==> config.mk <==
export PLATFORM = asap7
export DESIGN_NAME = uart_tx_framer
export DESIGN_NICKNAME = d
export VERILOG_FILES = /design/src/rtl/uart_pkg.sv /design/src/rtl/uart_byte_fifo.sv /design/src/rtl/uart_tx_framer.sv
export SDC_FILE = /design/constraint.sdc
export NUM_CORES = 1
export LEC_CHECK = 0
export ABC_CLOCK_PERIOD_IN_PS = 680
export BUFFER_PORTS_ARGS = -buffer_cell BUFx2_ASAP7_75t_R
export CELL_PAD_IN_SITES_DETAIL_PLACEMENT = 1
export CELL_PAD_IN_SITES_GLOBAL_PLACEMENT = 2
export CORE_AREA = 1 1 10.6 10.8
export CORNER = BC
export DETAILED_ROUTE_END_ITERATION = 10
export DIE_AREA = 0 0 11.6 11.8
export PLACE_DENSITY_LB_ADDON = 0.1
export SLEW_MARGIN = 30
export SYNTH_ARGS = -nofsm -noshare
export SYNTH_HDL_FRONTEND = slang
export SYNTH_SLANG_ARGS = --single-unit
==> constraint.sdc <==
# times in ps, capacitances in fF
create_clock -name clk -period 680 [get_ports clk]
set_clock_uncertainty 15 [all_clocks]
set_input_delay 136 -clock clk [delete_from_list [all_inputs] [get_ports clk]]
set_output_delay 136 -clock clk [all_outputs]
set_load 1 [all_outputs]
==> src/rtl/uart_pkg.sv <==
`default_nettype none
// ============================================================================
// Package : uart_pkg
// Purpose : Shared frame layout constants, output-stage state type and the
//           frame builder used by the UART transmit framer.
// Revision: 1.0  initial release
// ============================================================================
package uart_pkg;

  localparam int FRAME_W   = 11;
  localparam int BIT_START = 0;
  localparam int BIT_PAR   = 9;
  localparam int BIT_STOP  = 10;
  localparam int DATA_LSB  = 1;
  localparam int DATA_W    = 8;

  // Idle UART line is all ones; used whenever no frame is presented.
  localparam logic [FRAME_W-1:0] LINE_IDLE = 11'h7FF;

  typedef enum logic [0:0] {
    ST_IDLE = 1'b0,
    ST_HOLD = 1'b1
  } out_state_t;

  // frame = {stop, par, data[7:0], start}. With parity disabled bit9 acts
  // as a second stop bit.
  function automatic logic [FRAME_W-1:0] build_frame(
    input logic [DATA_W-1:0] data,
    input logic              par_en,
    input logic              par_odd
  );
    logic [FRAME_W-1:0] f;
    logic               par;
    par                    = par_en ? ((^data) ^ par_odd) : 1'b1;
    f                      = LINE_IDLE;
    f[BIT_START]           = 1'b0;
    f[DATA_LSB +: DATA_W]  = data;
    f[BIT_PAR]             = par;
    f[BIT_STOP]            = 1'b1;
    return f;
  endfunction

endpackage : uart_pkg
`default_nettype wire

==> src/rtl/uart_byte_fifo.sv <==
`default_nettype none
// ============================================================================
// Module  : uart_byte_fifo
// Purpose : Synchronous FIFO with a registered "ready" (not full) flag.
// Ports   : clk, rst_n      clock, async active-low reset
//           i_push, i_data  write request / data (ignored when o_ready=0)
//           o_ready         registered !full, low during reset
//           i_pop, o_data   read request / head data (ignored when empty)
//           o_empty, o_full status flags derived from the count
//           o_count         number of entries held
// Revision: 1.0  initial release
// ============================================================================
module uart_byte_fifo #(
  parameter int DEPTH = 4,
  parameter int WIDTH = 8
) (
  input  logic                     clk,
  input  logic                     rst_n,
  input  logic                     i_push,
  input  logic [WIDTH-1:0]         i_data,
  output logic                     o_ready,
  input  logic                     i_pop,
  output logic [WIDTH-1:0]         o_data,
  output logic                     o_empty,
  output logic                     o_full,
  output logic [$clog2(DEPTH):0]   o_count
);

  localparam int AW = $clog2(DEPTH);
  localparam int CW = AW + 1;
  localparam logic [CW-1:0] C_FULL = CW'(DEPTH);

  logic [WIDTH-1:0] r_mem [DEPTH];
  logic [AW-1:0]    r_wr_ptr;
  logic [AW-1:0]    r_rd_ptr;
  logic [CW-1:0]    r_count;
  logic             r_ready;

  logic             w_push;
  logic             w_pop;
  logic [CW-1:0]    w_count_next;

  // Pushes are gated by the registered ready so the count can never exceed
  // DEPTH, even if a producer ignores the handshake.
  assign w_push = i_push && r_ready;
  assign w_pop  = i_pop && (r_count != '0);

  always_comb begin
    w_count_next = r_count;
    case ({w_push, w_pop})
      2'b10:   w_count_next = r_count + 1'b1;
      2'b01:   w_count_next = r_count - 1'b1;
      default: w_count_next = r_count;
    endcase
  end

  always_ff @(posedge clk or negedge rst_n) begin
    if (!rst_n) begin
      r_wr_ptr <= '0;
      r_rd_ptr <= '0;
      r_count  <= '0;
      r_ready  <= 1'b0;
    end else begin
      if (w_push) r_wr_ptr <= r_wr_ptr + 1'b1;
      if (w_pop)  r_rd_ptr <= r_rd_ptr + 1'b1;
      r_count <= w_count_next;
      // Ready follows the post-edge count, so a pop while full reopens the
      // input only on the following cycle.
      r_ready <= (w_count_next != C_FULL);
    end
  end

  // Storage needs no reset: entries are only read after being written.
  always_ff @(posedge clk) begin
    if (w_push) r_mem[r_wr_ptr] <= i_data;
  end

  assign o_data  = r_mem[r_rd_ptr];
  assign o_ready = r_ready;
  assign o_empty = (r_count == '0);
  assign o_full  = (r_count == C_FULL);
  assign o_count = r_count;

endmodule : uart_byte_fifo
`default_nettype wire

==> src/rtl/uart_tx_framer.sv <==
`default_nettype none
// ============================================================================
// Module  : uart_tx_framer
// Purpose : Buffers bytes from a valid/ready producer and presents complete
//           11-bit UART frames to the transmitter one at a time.
// Ports   : clk, rst_n               clock, async active-low reset
//           in_data/in_valid/in_ready byte input handshake
//           frame/frame_valid/frame_ready  frame output handshake
//           fifo_count                bytes in the FIFO (not the frame reg)
// Revision: 1.0  initial release
// ============================================================================
module uart_tx_framer
  import uart_pkg::*;
#(
  parameter int FIFO_DEPTH = 4,
  parameter int PARITY_EN  = 1,
  parameter int PARITY_ODD = 0
) (
  input  logic                        clk,
  input  logic                        rst_n,
  input  logic [7:0]                  in_data,
  input  logic                        in_valid,
  output logic                        in_ready,
  output logic [10:0]                 frame,
  output logic                        frame_valid,
  input  logic                        frame_ready,
  output logic [$clog2(FIFO_DEPTH):0] fifo_count
);

  out_state_t         r_state;
  out_state_t         w_state_next;
  logic [FRAME_W-1:0] r_frame;

  logic               w_fifo_ready;
  logic               w_fifo_empty;
  logic               w_fifo_full;
  logic [DATA_W-1:0]  w_fifo_data;
  logic               w_pop;
  logic               w_frame_taken;

  uart_byte_fifo #(
    .DEPTH (FIFO_DEPTH),
    .WIDTH (DATA_W)
  ) u_fifo (
    .clk     (clk),
    .rst_n   (rst_n),
    .i_push  (in_valid),
    .i_data  (in_data),
    .o_ready (w_fifo_ready),
    .i_pop   (w_pop),
    .o_data  (w_fifo_data),
    .o_empty (w_fifo_empty),
    .o_full  (w_fifo_full),
    .o_count (fifo_count)
  );

  // The output register is free when idle or when its frame leaves this
  // edge; either way it refills straight from the FIFO head.
  assign w_frame_taken = (r_state == ST_HOLD) && frame_ready;
  assign w_pop         = !w_fifo_empty && ((r_state == ST_IDLE) || frame_ready);

  // State register
  always_ff @(posedge clk or negedge rst_n) begin
    if (!rst_n) r_state <= ST_IDLE;
    else        r_state <= w_state_next;
  end

  // Next-state logic
  always_comb begin
    w_state_next = r_state;
    case (r_state)
      ST_IDLE: if (!w_fifo_empty)                w_state_next = ST_HOLD;
      ST_HOLD: if (frame_ready && w_fifo_empty)  w_state_next = ST_IDLE;
      default:                                   w_state_next = ST_IDLE;
    endcase
  end

  // Frame register: idle line whenever nothing is presented
  always_ff @(posedge clk or negedge rst_n) begin
    if (!rst_n) begin
      r_frame <= LINE_IDLE;
    end else if (w_pop) begin
      r_frame <= build_frame(w_fifo_data, (PARITY_EN != 0), (PARITY_ODD != 0));
    end else if (w_frame_taken) begin
      r_frame <= LINE_IDLE;
    end
  end

  // Output decode
  always_comb begin
    frame_valid = (r_state == ST_HOLD);
  end

  assign frame    = r_frame;
  assign in_ready = w_fifo_ready;

  // Full flag is implied by in_ready; kept on the FIFO for other users.
  logic w_unused;
  assign w_unused = w_fifo_full;

endmodule : uart_tx_framer
`default_nettype wire

==> results.md, run 1 <==
* Starting density of the core at 0.435
* GRT Total Usage at 0.0628
* Cts hold-fix bufs at 0
* Global-route wire length before repair at between 1 and 1.5 mm
* Final HPWL DP at ~500 microns
* DRT antenna net count at 0
* Num rows at 36
* Run status: completed
* Syn Inst Count at around 260
* Critical Path AT at approximately 320 ps
* Power per Cell Area at between 15000 and 20000 nW/um^2
* CP required at between 600 and 700 ps
* Die height at about 12 microns
* Iter 0 DRT Violations at 35
* Max clock buf depth at 2
* Sequential cell area at roughly 17 sq um
* Tightest Pin Transition at approximately 140 ps
* Layout Area Growth over Synthesis at 9.99%
* Root Driver: BUFx2
* Mapped Area at between 40 and 50 sq um
* Fin crit share at 0.448
* TritonCTS clock tree: built
* Htree depth at 2
* CTS Buf Count at 5
* # IOs at 28
* M3 Track Usage GR at 0.114
* Port buffer count at 26
* Main synth FF type: DFFHQNx1
* Number of synthesized register bits at between 50 and 60
* DRC violations left at 0
* WS Path Type: register to register
* DRT Wirelength at between 600 and 700 microns
* Placer Congestion at ~0.55
* Fmax at about 3.3 GHz
* P_leak at between 0.02 and 0.025 uW
* Area of the core at approximately 93 sq um
* Final instance area at roughly 44 sq um
* Filler cells at between 500 and 600
* Post-CTS Setup Bufs at 0
* Global-route M2 utilization at 0.163
* Final Hold Vio Count at 0
* GRT Max-Usage Layer: M2
* RSZ-0062 raised after global routing: no
* NumNets Final at approximately 310
* Die width at around 12 microns
* Fin util at 0.479
* Number of max-cap violations at 0
* Peak supply drop at about 3300 uV
* N_diodes at 0
* Pre-antenna DRT Iters at 4
* Mean Syn Cell Area at about 0.15 sq um
* Num Clock Sinks at between 50 and 60
* CP startpoint kind: register
* Clock Latency Late Sink at 43 ps
* Layout cell share with drive strength beyond 1 at 0.359
* Total number of vias at approximately 2400
* Gr ovfl total at 0
* Die ar. at about 140 sq um
* WL per Instance at approximately 1.8 microns
* Worst Setup End Kind: register
* Area of placed instances at ~44 sq um
* M4 GRT Util at 0.0177
* Register area share after synthesis at 0.409
* Fin crit period at around 300 ps
* Worst slew margin at 0.564
* Post_cts resized at 0
* Area leader, netlist: DFFHQNx1
* Min-Delay Path Class: register to register
* Library cells used by synthesis at 30
* Yosys warnings at 1
* WL M4 at around 35 microns
* Fin. max-slew vios at 0
* Area occupied by multi-input gates at 21.5 sq um
* Final setup viols at 0
* Setup total negative slack at 0 ps
* Clock transition at path regs at 32 ps
* Post-synth ARST share at 0.373
* Synth area leaders: DFFHQNx1, DFFASRHQNx1, AO211x2
* Vias per Instance at 6.35
* Max Fanout on Critical Path at 26
* M3 wire length at 297 microns
* Share of the synthesized area in the top cell type at 0.231
* Largest net degree at the start of global routing at 27
* M2 wire length at 325 microns
* Number of global-route vias before repair at approximately 2300
==> report_power, final <==
group / switching (uW) / internal, uW
logic: 172 / 199
clock network: 36.4 / 13.4
registers: 62.7 / 207
total: 271 / 420
==> layout make-up <==
class | count | area share
Tap cell | 72 | 0.0472
Timing Repair Buffer | 26 | 0.0426
Tie cell | 20 | 0.0197
Inverter | 22 | 0.0233
Sequential cell | 51 | 0.372
Clock inverter | 2 | 0.00295
Clock buffer | 6 | 0.00983
Multi-Input combinational cell | 174 | 0.483
==> cell usage in the layout (no fill, tap or decap) <==
cell | netlist | routed
AOI211x1 | 13 | 13
DFFHQNx1 | 32 | 32
AOI22x1 | 1 | 1
NAND3x1 | 1 | 1
AOI21x1 | 17 | 17
NOR2x1 | 19 | 19
INVx4 | 1 | 1
OA211x2 | 9 | 9
AO21x1 | 10 | 10
OR2x2 | 1 | 1
INVx1 | 20 | 20
AND2x4 | 3 | 3
NAND2x1 | 21 | 21
AND2x2 | 12 | 12
OR4x1 | 2 | 2
INVx2 | 0 | 1
OR3x1 | 4 | 4
OA21x2 | 18 | 18
AO211x2 | 20 | 20
TIEHIx1 | 1 | 20
INVx3 | 1 | 2
DFFASRHQNx1 | 19 | 19
XNOR2x2 | 8 | 8
OA31x2 | 1 | 1
AND3x1 | 11 | 11
BUFx2 | 9 | 32
AND4x1 | 1 | 1
AO221x1 | 2 | 2
==> worst max-delay path, cell delays in order (launching register included) <==
cell and delay (ps):
DFFASRHQNx1 100, INVx4 49, AO211x2 34, AO211x2 23, AO211x2 22, OA211x2 20, OA31x2 19
==> layer usage <==
layer / vias to the layer above / part of all wire
M7: - / 0
M3: 66 / 0.44
M5: 0 / 0.018
M1: 965 / -
M6: 0 / 0
M2: 1324 / 0.49
M4: 14 / 0.052
==> flip-flops by register name (all words and copies together), names as in the netlist <==
register / cells
u_fifo.r_rd_ptr: 2
u_fifo.r_mem: 32
u_fifo.o_ready: 1
u_fifo.o_count: 3
frame: 10
u_fifo.r_wr_ptr: 2
frame_valid: 1
==> Yosys cell counts, types with 3 or more instances <==
library cell	instances
AND2x2	12
AND2x4	3
AND3x1	11
AO211x2	20
AO21x1	10
AOI211x1	13
AOI21x1	17
BUFx2	9
DFFASRHQNx1	19
DFFHQNx1	32
INVx1	20
NAND2x1	21
NOR2x1	19
OA211x2	9
OA21x2	18
OR3x1	4
XNOR2x2	8
==> cells by family (layout without fill, tap and decap cells) <==
group,Yosys count,in the layout,synth area share
AOI/OAI and AO/OA,91,91,0.330
xor gates and xnor gates,8,8,0.0317
other,1,20,0.00108
buffers and inverters,37,56,0.0591
and+or+nand+nor,75,75,0.169
DFF,51,51,0.409
==> stage by stage <==
stage / power [uW] / cells / hold WS, ps / setup slack [ps]
2_1_floorplan: 610 / 282 / 21.4 / 400
3_3_place_gp: 646 / 365 / 22.3 / 365
5_1_grt: 721 / 373 / 25.5 / 363
4_1_cts: 696 / 373 / 23.8 / 377
6_report: 691 / 373 / 23.5 / 375
3_5_place_dp: 649 / 365 / 22.9 / 362
==> worst paths after layout <==
path / from / to / slack (ps) / cells after the start
hold / removal: frame[1] / frame[1] / 24 / 1
hold reg to reg: frame[1] / frame[1] / 24 / 1
max in group asynchronous: rst_n / frame[7] / 524 / 1
min in group asynchronous: rst_n / u_fifo.r_wr_ptr[1] / 79 / 1
setup / recovery: u_fifo.r_rd_ptr[0] / frame[9] / 375 / 6
setup reg to reg: u_fifo.r_rd_ptr[0] / frame[9] / 375 / 6
(Power assumes the default switching activity.)
==> inputs of run 2 (changes only) <==
ABC_AREA = 1   (was unset)
ABC_CLOCK_PERIOD_IN_PS = 304   (was 680)
CORE_AREA = 1 1 10.7 10.9   (was 1 1 10.6 10.8)
DIE_AREA = 0 0 11.7 11.9   (was 0 0 11.6 11.8)
clock period = 304 ps   (was 680 ps; I/O delays follow)
==> run 2 against run 1 <==
Compared with the run above:
- hold slack got worse by 18 ps
- register-to-register slack worse by 310 ps
- critical endpoint is now u_fifo.o_ready
- routed wire length down 8.8%
- combinational power grew 150%
- worst setup slack got worse by 310 ps
==> results.md, run 2 <==
* Commonest non-fill, non-tap cell in the layout: NOR2x1
* Layout cell share with drive strength beyond 1 at 0.257 (was 0.359)
* Starting density of the core at 0.390 (was 0.435)
* WS Path Type: register to register (unchanged)
* Comb power frac at 0.555 (was 0.537)
* Sw Share at 0.396 (was 0.392)
* Share of the synthesized area in the top cell type at 0.255 (was 0.231)
* Htree depth at 2 (unchanged)
* Max Fanout on Critical Path at 14 (was 26)
* Run status: completed (unchanged)
* Setup total negative slack at 0 ps (unchanged)
* GRT Total Usage at 0.0583 (was 0.0628)
* Die ar. at 139 sq um (was 137 sq um)
* Library cells used by synthesis at 26 (was 30)
* CP required at 322 ps (was 697 ps)
* P_sw at 649 uW (was 271 uW)
* CTS Buf Count at 5 (unchanged)
* Placer Congestion at 0.505 (was 0.554)
* Number of global-route vias before repair at 2086 (was 2266)
* Post_cts resized at 0 (unchanged)
* Global-route wire length before repair at 1.02 mm (was 1.11 mm)
* # IOs at 28 (unchanged)
* DRC violations left at 0 (unchanged)
* Largest net degree at the start of global routing at 20 (was 27)
* Fin crit share at 0.799 (was 0.448)
* Main synth FF type: DFFHQNx1 (unchanged)
* Gr ovfl total at 0 (unchanged)
* DRT Wirelength at 611 microns (was 670 microns)
* Number of synthesized register bits at 51 (unchanged)
* Num Clock Sinks at 51 (unchanged)
* DRT antenna net count at 0 (unchanged)
* Clock Latency Late Sink at 43 ps (about the same)
* Most frequent cells in the layout: NOR2x1, BUFx2, DFFHQNx1 (was BUFx2, DFFHQNx1, NAND2x1)
* Worst Setup End Kind: register (unchanged)
* Yosys warnings at 1 (unchanged)
* Fin. max-slew vios at 0 (unchanged)
* Final HPWL DP at 426 microns (was 500 microns)
* Mapped Area at 36.6 sq um (was 40.4 sq um)
* DP Worst Slack at 62.8 ps (was 362 ps)
* Clock transition at path regs at 35 ps (was 32 ps)
* Total number of vias at 2105 (was 2369)
* Min-Delay Path Class: primary input to async pin (was register to register)
* RSZ-0062 raised after global routing: no (unchanged)
* Synth area leaders: DFFHQNx1, DFFASRHQNx1, NOR2x1 (was DFFHQNx1, DFFASRHQNx1, AO211x2)
* Fmax at 4.11 GHz (was 3.28 GHz)
* TritonCTS clock tree: built (unchanged)
* Port buffer count at 26 (unchanged)
* Peak supply drop at 9020 uV (was 3280 uV)
* Final setup viols at 0 (unchanged)
* Sequential Power Share at 0.348 (was 0.391)
* Num rows at 36 (unchanged)
* Vias per Instance at 5.61 (was 6.35)
* Pre-antenna DRT Iters at 2 (was 4)
* Syn Inst Count at 260 (was 263)
* Register area share after synthesis at 0.451 (was 0.409)
* Die height at 11.9 microns (was 11.8 microns)
* WL per Instance at 1.63 microns (was 1.80 microns)
* Power per Cell Area at 39700 nW/um^2 (was 15500 nW/um^2)
* Fin Hold WS at 5.25 ps (was 23.5 ps)
* Post-CTS Setup Bufs at 0 (unchanged)
* P_leak at 0.0216 uW (was 0.0219 uW)
* Worst slew margin at 0.636 (was 0.564)
* Mean Syn Cell Area at 0.141 sq um (was 0.154 sq um)
* Layout Area Growth over Synthesis at 12.6% (was 9.99%)
* CP startpoint kind: register (unchanged)
* Iter 0 DRT Violations at 26 (was 35)
* Post-synth ARST share at 0.373 (unchanged)
* Number of max-cap violations at 0 (unchanged)
* Most flop-heavy register: u_fifo.r_mem (unchanged)
* Fin util at 0.439 (was 0.479)
* Final Hold Vio Count at 0 (unchanged)
* Critical Path AT at 261 ps (was 322 ps)
* Top cells by count, synth: NOR2x1, DFFHQNx1, NAND2x1 (was DFFHQNx1, NAND2x1, AO211x2, INVx1)
* Clk network pwr share at 0.097 (was 0.072)
* Internal power at 990 uW (was 420 uW)
* Root Driver: BUFx2 (unchanged)
* Die width at 11.7 microns (was 11.6 microns)
* Cts hold-fix bufs at 0 (unchanged)
* Tightest Pin Transition at 117 ps (was 139 ps)
* Fin crit period at 243 ps (was 305 ps)
* Filler cells at 597 (was 586)
* Max reg flops at 32 (unchanged)
* Area leader, netlist: DFFHQNx1 (unchanged)
* Area of the core at 94.0 sq um (was 92.9 sq um)
* N_diodes at 0 (unchanged)
* NumNets Final at 314 (was 312)
* Max clock buf depth at 2 (unchanged)
* Fin worst setup slack at 61.0 ps (was 375 ps)
* Count leader, synth: NOR2x1 (was DFFHQNx1)
run 2: path summary, 6_finish.rpt:
check,from,to,slack (ps),cells past startpoint
setup / recovery,u_fifo.o_count[0],u_fifo.o_ready,61,9
hold / removal,rst_n,u_fifo.o_count[2],5,1
setup reg to reg,u_fifo.o_count[0],u_fifo.o_ready,61,9
hold reg to reg,u_fifo.r_mem[1][7],u_fifo.r_mem[1][7],33,2
max in group asynchronous,rst_n,frame[1],228,1
min in group clk,in_data[5],u_fifo.r_mem[2][5],16,2
run 2: per-stage QoR:
step | instance area (sq um) | cells | power [uW]
4_1_cts | 41.2 | 375 | 1660
2_1_floorplan | 37.5 | 279 | 1420
5_1_grt | 41.2 | 375 | 1710
6_report | 41.2 | 375 | 1640
3_3_place_gp | 40.3 | 367 | 1490
3_5_place_dp | 40.3 | 367 | 1500
run 2: power by group through the flow:
stage / Clock [uW] / Sequential (uW) / Combinational (uW)
5_1_grt: 169 / 580 / 963
6_report: 159 / 571 / 910
3_5_place_dp: 0 / 582 / 919
3_3_place_gp: 0 / 581 / 914
4_1_cts: 162 / 572 / 922
2_1_floorplan: 0 / 571 / 853
run 2: kinds of logic after synthesis:
family,after synthesis,share of synthesized area
buffers and inverters,36,0.0688
other,1,0.00119
AO/OA/AOI/OAI,63,0.187
flip-flops,51,0.451
AND/OR/NAND/NOR,96,0.234
XOR/XNOR,13,0.0581
run 2: critical path: stages (launching register included):
cell and delay (ps):
DFFASRHQNx1 56, AND2x4 20, NAND2x2 9, OAI21x1 34, INVx1 21, NAND2x1 12, AND2x2 20, XOR2x2 26
NOR2x1 10, NAND2x1 8
run 2: area by class of cell:
| class | count | area [sq um] | area share |
|---|---|---|---|
| sequential | 51 | 16.5 | 0.401 |
| tap | 72 | 2.10 | 0.0509 |
| tie | 20 | 0.875 | 0.0212 |
| clock buffer | 7 | 0.875 | 0.0212 |
| inverter | 24 | 1.17 | 0.0283 |
| timing repair buffer | 28 | 2.07 | 0.0502 |
| multi-input combinational | 172 | 17.5 | 0.425 |
| clock inverter | 1 | 0.0875 | 0.00212 |
run 2: routing by layer:
| metal | vias to the layer above | routed length [microns] | track usage |
|---|---|---|---|
| M7 | - | 0 | 0 |
| M1 | 877 | - | - |
| M2 | 1153 | 263 | 0.130 |
| M4 | 15 | 34 | 0.0188 |
| M3 | 60 | 294 | 0.120 |
| M5 | 0 | 18 | 0.0161 |
| M6 | 0 | 0 | 0 |
==> inputs of run 3 (changes only) <==
ABC_CLOCK_PERIOD_IN_PS = 240   (was 304)
clock period = 240 ps   (was 304 ps; I/O delays follow)
==> run 3 against run 2 <==
Compared with the run above:
- first-iteration DRC count grew 73%
- largest power group unchanged
- critical path depth decreased by 1
- sequential power rose by 27%
- worst setup slack got worse by 47 ps
==> results.md, run 3 (synthesis results as in run 2) <==
* Post_cts resized at 0 (unchanged)
* Final Hold Vio Count at 0 (unchanged)
* Number of global-route vias before repair at 2124 (was 2086)
* Port buffer count at 26 (unchanged)
* Num rows at 36 (unchanged)
* Starting density of the core at 0.390 (unchanged)
* Num Clock Sinks at 51 (unchanged)
* P_leak at 0.0218 uW (was 0.0216 uW)
* Final HPWL DP at 432 microns (was 426 microns)
* R2r startpoint: u_fifo.r_rd_ptr[1] (was u_fifo.o_count[0])
* Final instance area at 41.6 sq um (was 41.2 sq um)
* DRT antenna net count at 0 (unchanged)
* Pre-antenna DRT Iters at 2 (unchanged)
* Worst slew margin at 0.642 (was 0.636)
* CP required at 256 ps (was 322 ps)
* Fin crit period at 226 ps (was 243 ps)
* Layout Area Growth over Synthesis at 13.4% (was 12.6%)
* Max Fanout on Critical Path at 9 (was 14)
* WL per Instance at 1.56 microns (was 1.63 microns)
* Fin. max-slew vios at 0 (unchanged)
* Critical Path AT at 242 ps (was 261 ps)
* Min-delay src: in_data[2]
* Die height at 11.9 microns (unchanged)
* Tightest Pin Transition at 115 ps (was 117 ps)
* Iter 0 DRT Violations at 45 (was 26)
* Run status: completed (unchanged)
* Fin util at 0.442 (was 0.439)
* Cts hold-fix bufs at 1 (was 0)
* Clock Latency Late Sink at 42 ps (was 43 ps)
* Final setup viols at 0 (unchanged)
* # IOs at 28 (unchanged)
* NumNets Final at 319 (was 314)
* GRT Total Usage at 0.0560 (was 0.0583)
* Total number of vias at 2134 (was 2105)
* TritonCTS clock tree: built (unchanged)
* Most flop-heavy register: u_fifo.r_mem (unchanged)
* Max clock buf depth at 2 (unchanged)
* M2 wire length at 276 microns (was 263 microns)
* Largest net degree at the start of global routing at 20 (unchanged)
* Fin crit share at 0.942 (was 0.799)
* RSZ-0062 raised after global routing: no (unchanged)
* DRT Wirelength at 592 microns (was 611 microns)
* Tot Pwr at 2060 uW (was 1640 uW)
* Die width at 11.7 microns (unchanged)
* Crit path from: u_fifo.r_rd_ptr[1] (was u_fifo.o_count[0])
* Commonest non-fill, non-tap cell in the layout: NOR2x1 (unchanged)
* Global-route wire length before repair at 995 microns (was 1.02 mm)
* Min-Delay Path Class: primary input to register (was primary input to async pin)
* Setup total negative slack at 0 ps (unchanged)
* Area of the core at 94.0 sq um (unchanged)
* Post-CTS Setup Bufs at 0 (unchanged)
* Clock transition at path regs at 34 ps (was 35 ps)
* Area of placed instances at 40.8 sq um (was 40.3 sq um)
* Htree depth at 2 (unchanged)
* Placer Congestion at 0.500 (was 0.505)
* Fin Hold WS at 4.50 ps (was 5.25 ps)
* M3 wire length at 262 microns (was 294 microns)
* Vias per Instance at 5.62 (was 5.61)
* Worst Setup End Kind: register (unchanged)
* Layout cell share with drive strength beyond 1 at 0.269 (was 0.257)
* Gr ovfl total at 0 (unchanged)
* Max reg flops at 32 (unchanged)
* Power per Cell Area at 49500 nW/um^2 (was 39700 nW/um^2)
* CP startpoint kind: register (unchanged)
* Number of max-cap violations at 0 (unchanged)
* N_diodes at 0 (unchanged)
* CTS Buf Count at 5 (unchanged)
* Filler cells at 620 (was 597)
* Most frequent cells in the layout: NOR2x1, BUFx2, DFFHQNx1 (unchanged)
* Root Driver: BUFx2 (unchanged)
* Peak supply drop at 10300 uV (was 9020 uV)
* WL M4 at 35 microns (was 34 microns)
* Die ar. at 139 sq um (unchanged)
* Fmax at 4.43 GHz (was 4.11 GHz)
* DRC violations left at 0 (unchanged)
* WS Path Type: register to register (unchanged)
[run 3: final cells by class]
type | count | area, sq um | share of cell area
multi-input combinational | 172 | 17.5 | 0.422
tie | 20 | 0.875 | 0.0211
inverter | 24 | 1.17 | 0.0281
tap | 72 | 2.10 | 0.0505
timing repair buffer | 33 | 2.61 | 0.0628
clock buffer | 8 | 0.729 | 0.0175
sequential | 51 | 16.5 | 0.398
[run 3: per-stage QoR]
stage | setup WS [ps] | cells
finish | 14.0 | 380
global route | 7.94 | 380
CTS | 14.9 | 380
detailed placement | 18.5 | 371
global placement | 18.9 | 371
floorplan | 27.2 | 279
[run 3: routing by layer]
metal / global-route usage / part of all wire
M3: 0.106 / 0.44
M5: 0.0143 / 0.029
M4: 0.0200 / 0.059
M6: 0 / 0
M2: 0.134 / 0.47
M7: 0 / 0
[run 3: worst paths after layout]
kind                                      end  slack [ps]  cells past startpoint
min reg2reg                u_fifo.r_mem[1][4]          33                      2
max in group asynchronous            frame[5]         161                      2
min                        u_fifo.r_mem[0][2]           5                      2
min in group asynchronous   u_fifo.o_count[0]           7                      2
max reg2reg                          frame[9]          14                      8
max                                  frame[9]          14                      8
[run 3: critical path, cell delays in order, from the launching register on]
cell	delay [ps]
DFFASRHQNx1	69
BUFx6f	26
OAI21x1	12
NOR2x1	9
NOR2x1	14
XOR2x2	31
XNOR2x1	18
AOI21x1	9
AOI21x1	9
[run 3: power breakdown]
| group | internal, uW | switching [uW] |
|---|---|---|
| clock | 62.6 | 101 |
| sequential | 599 | 128 |
| combinational | 579 | 588 |
| total | 1240 | 817 |
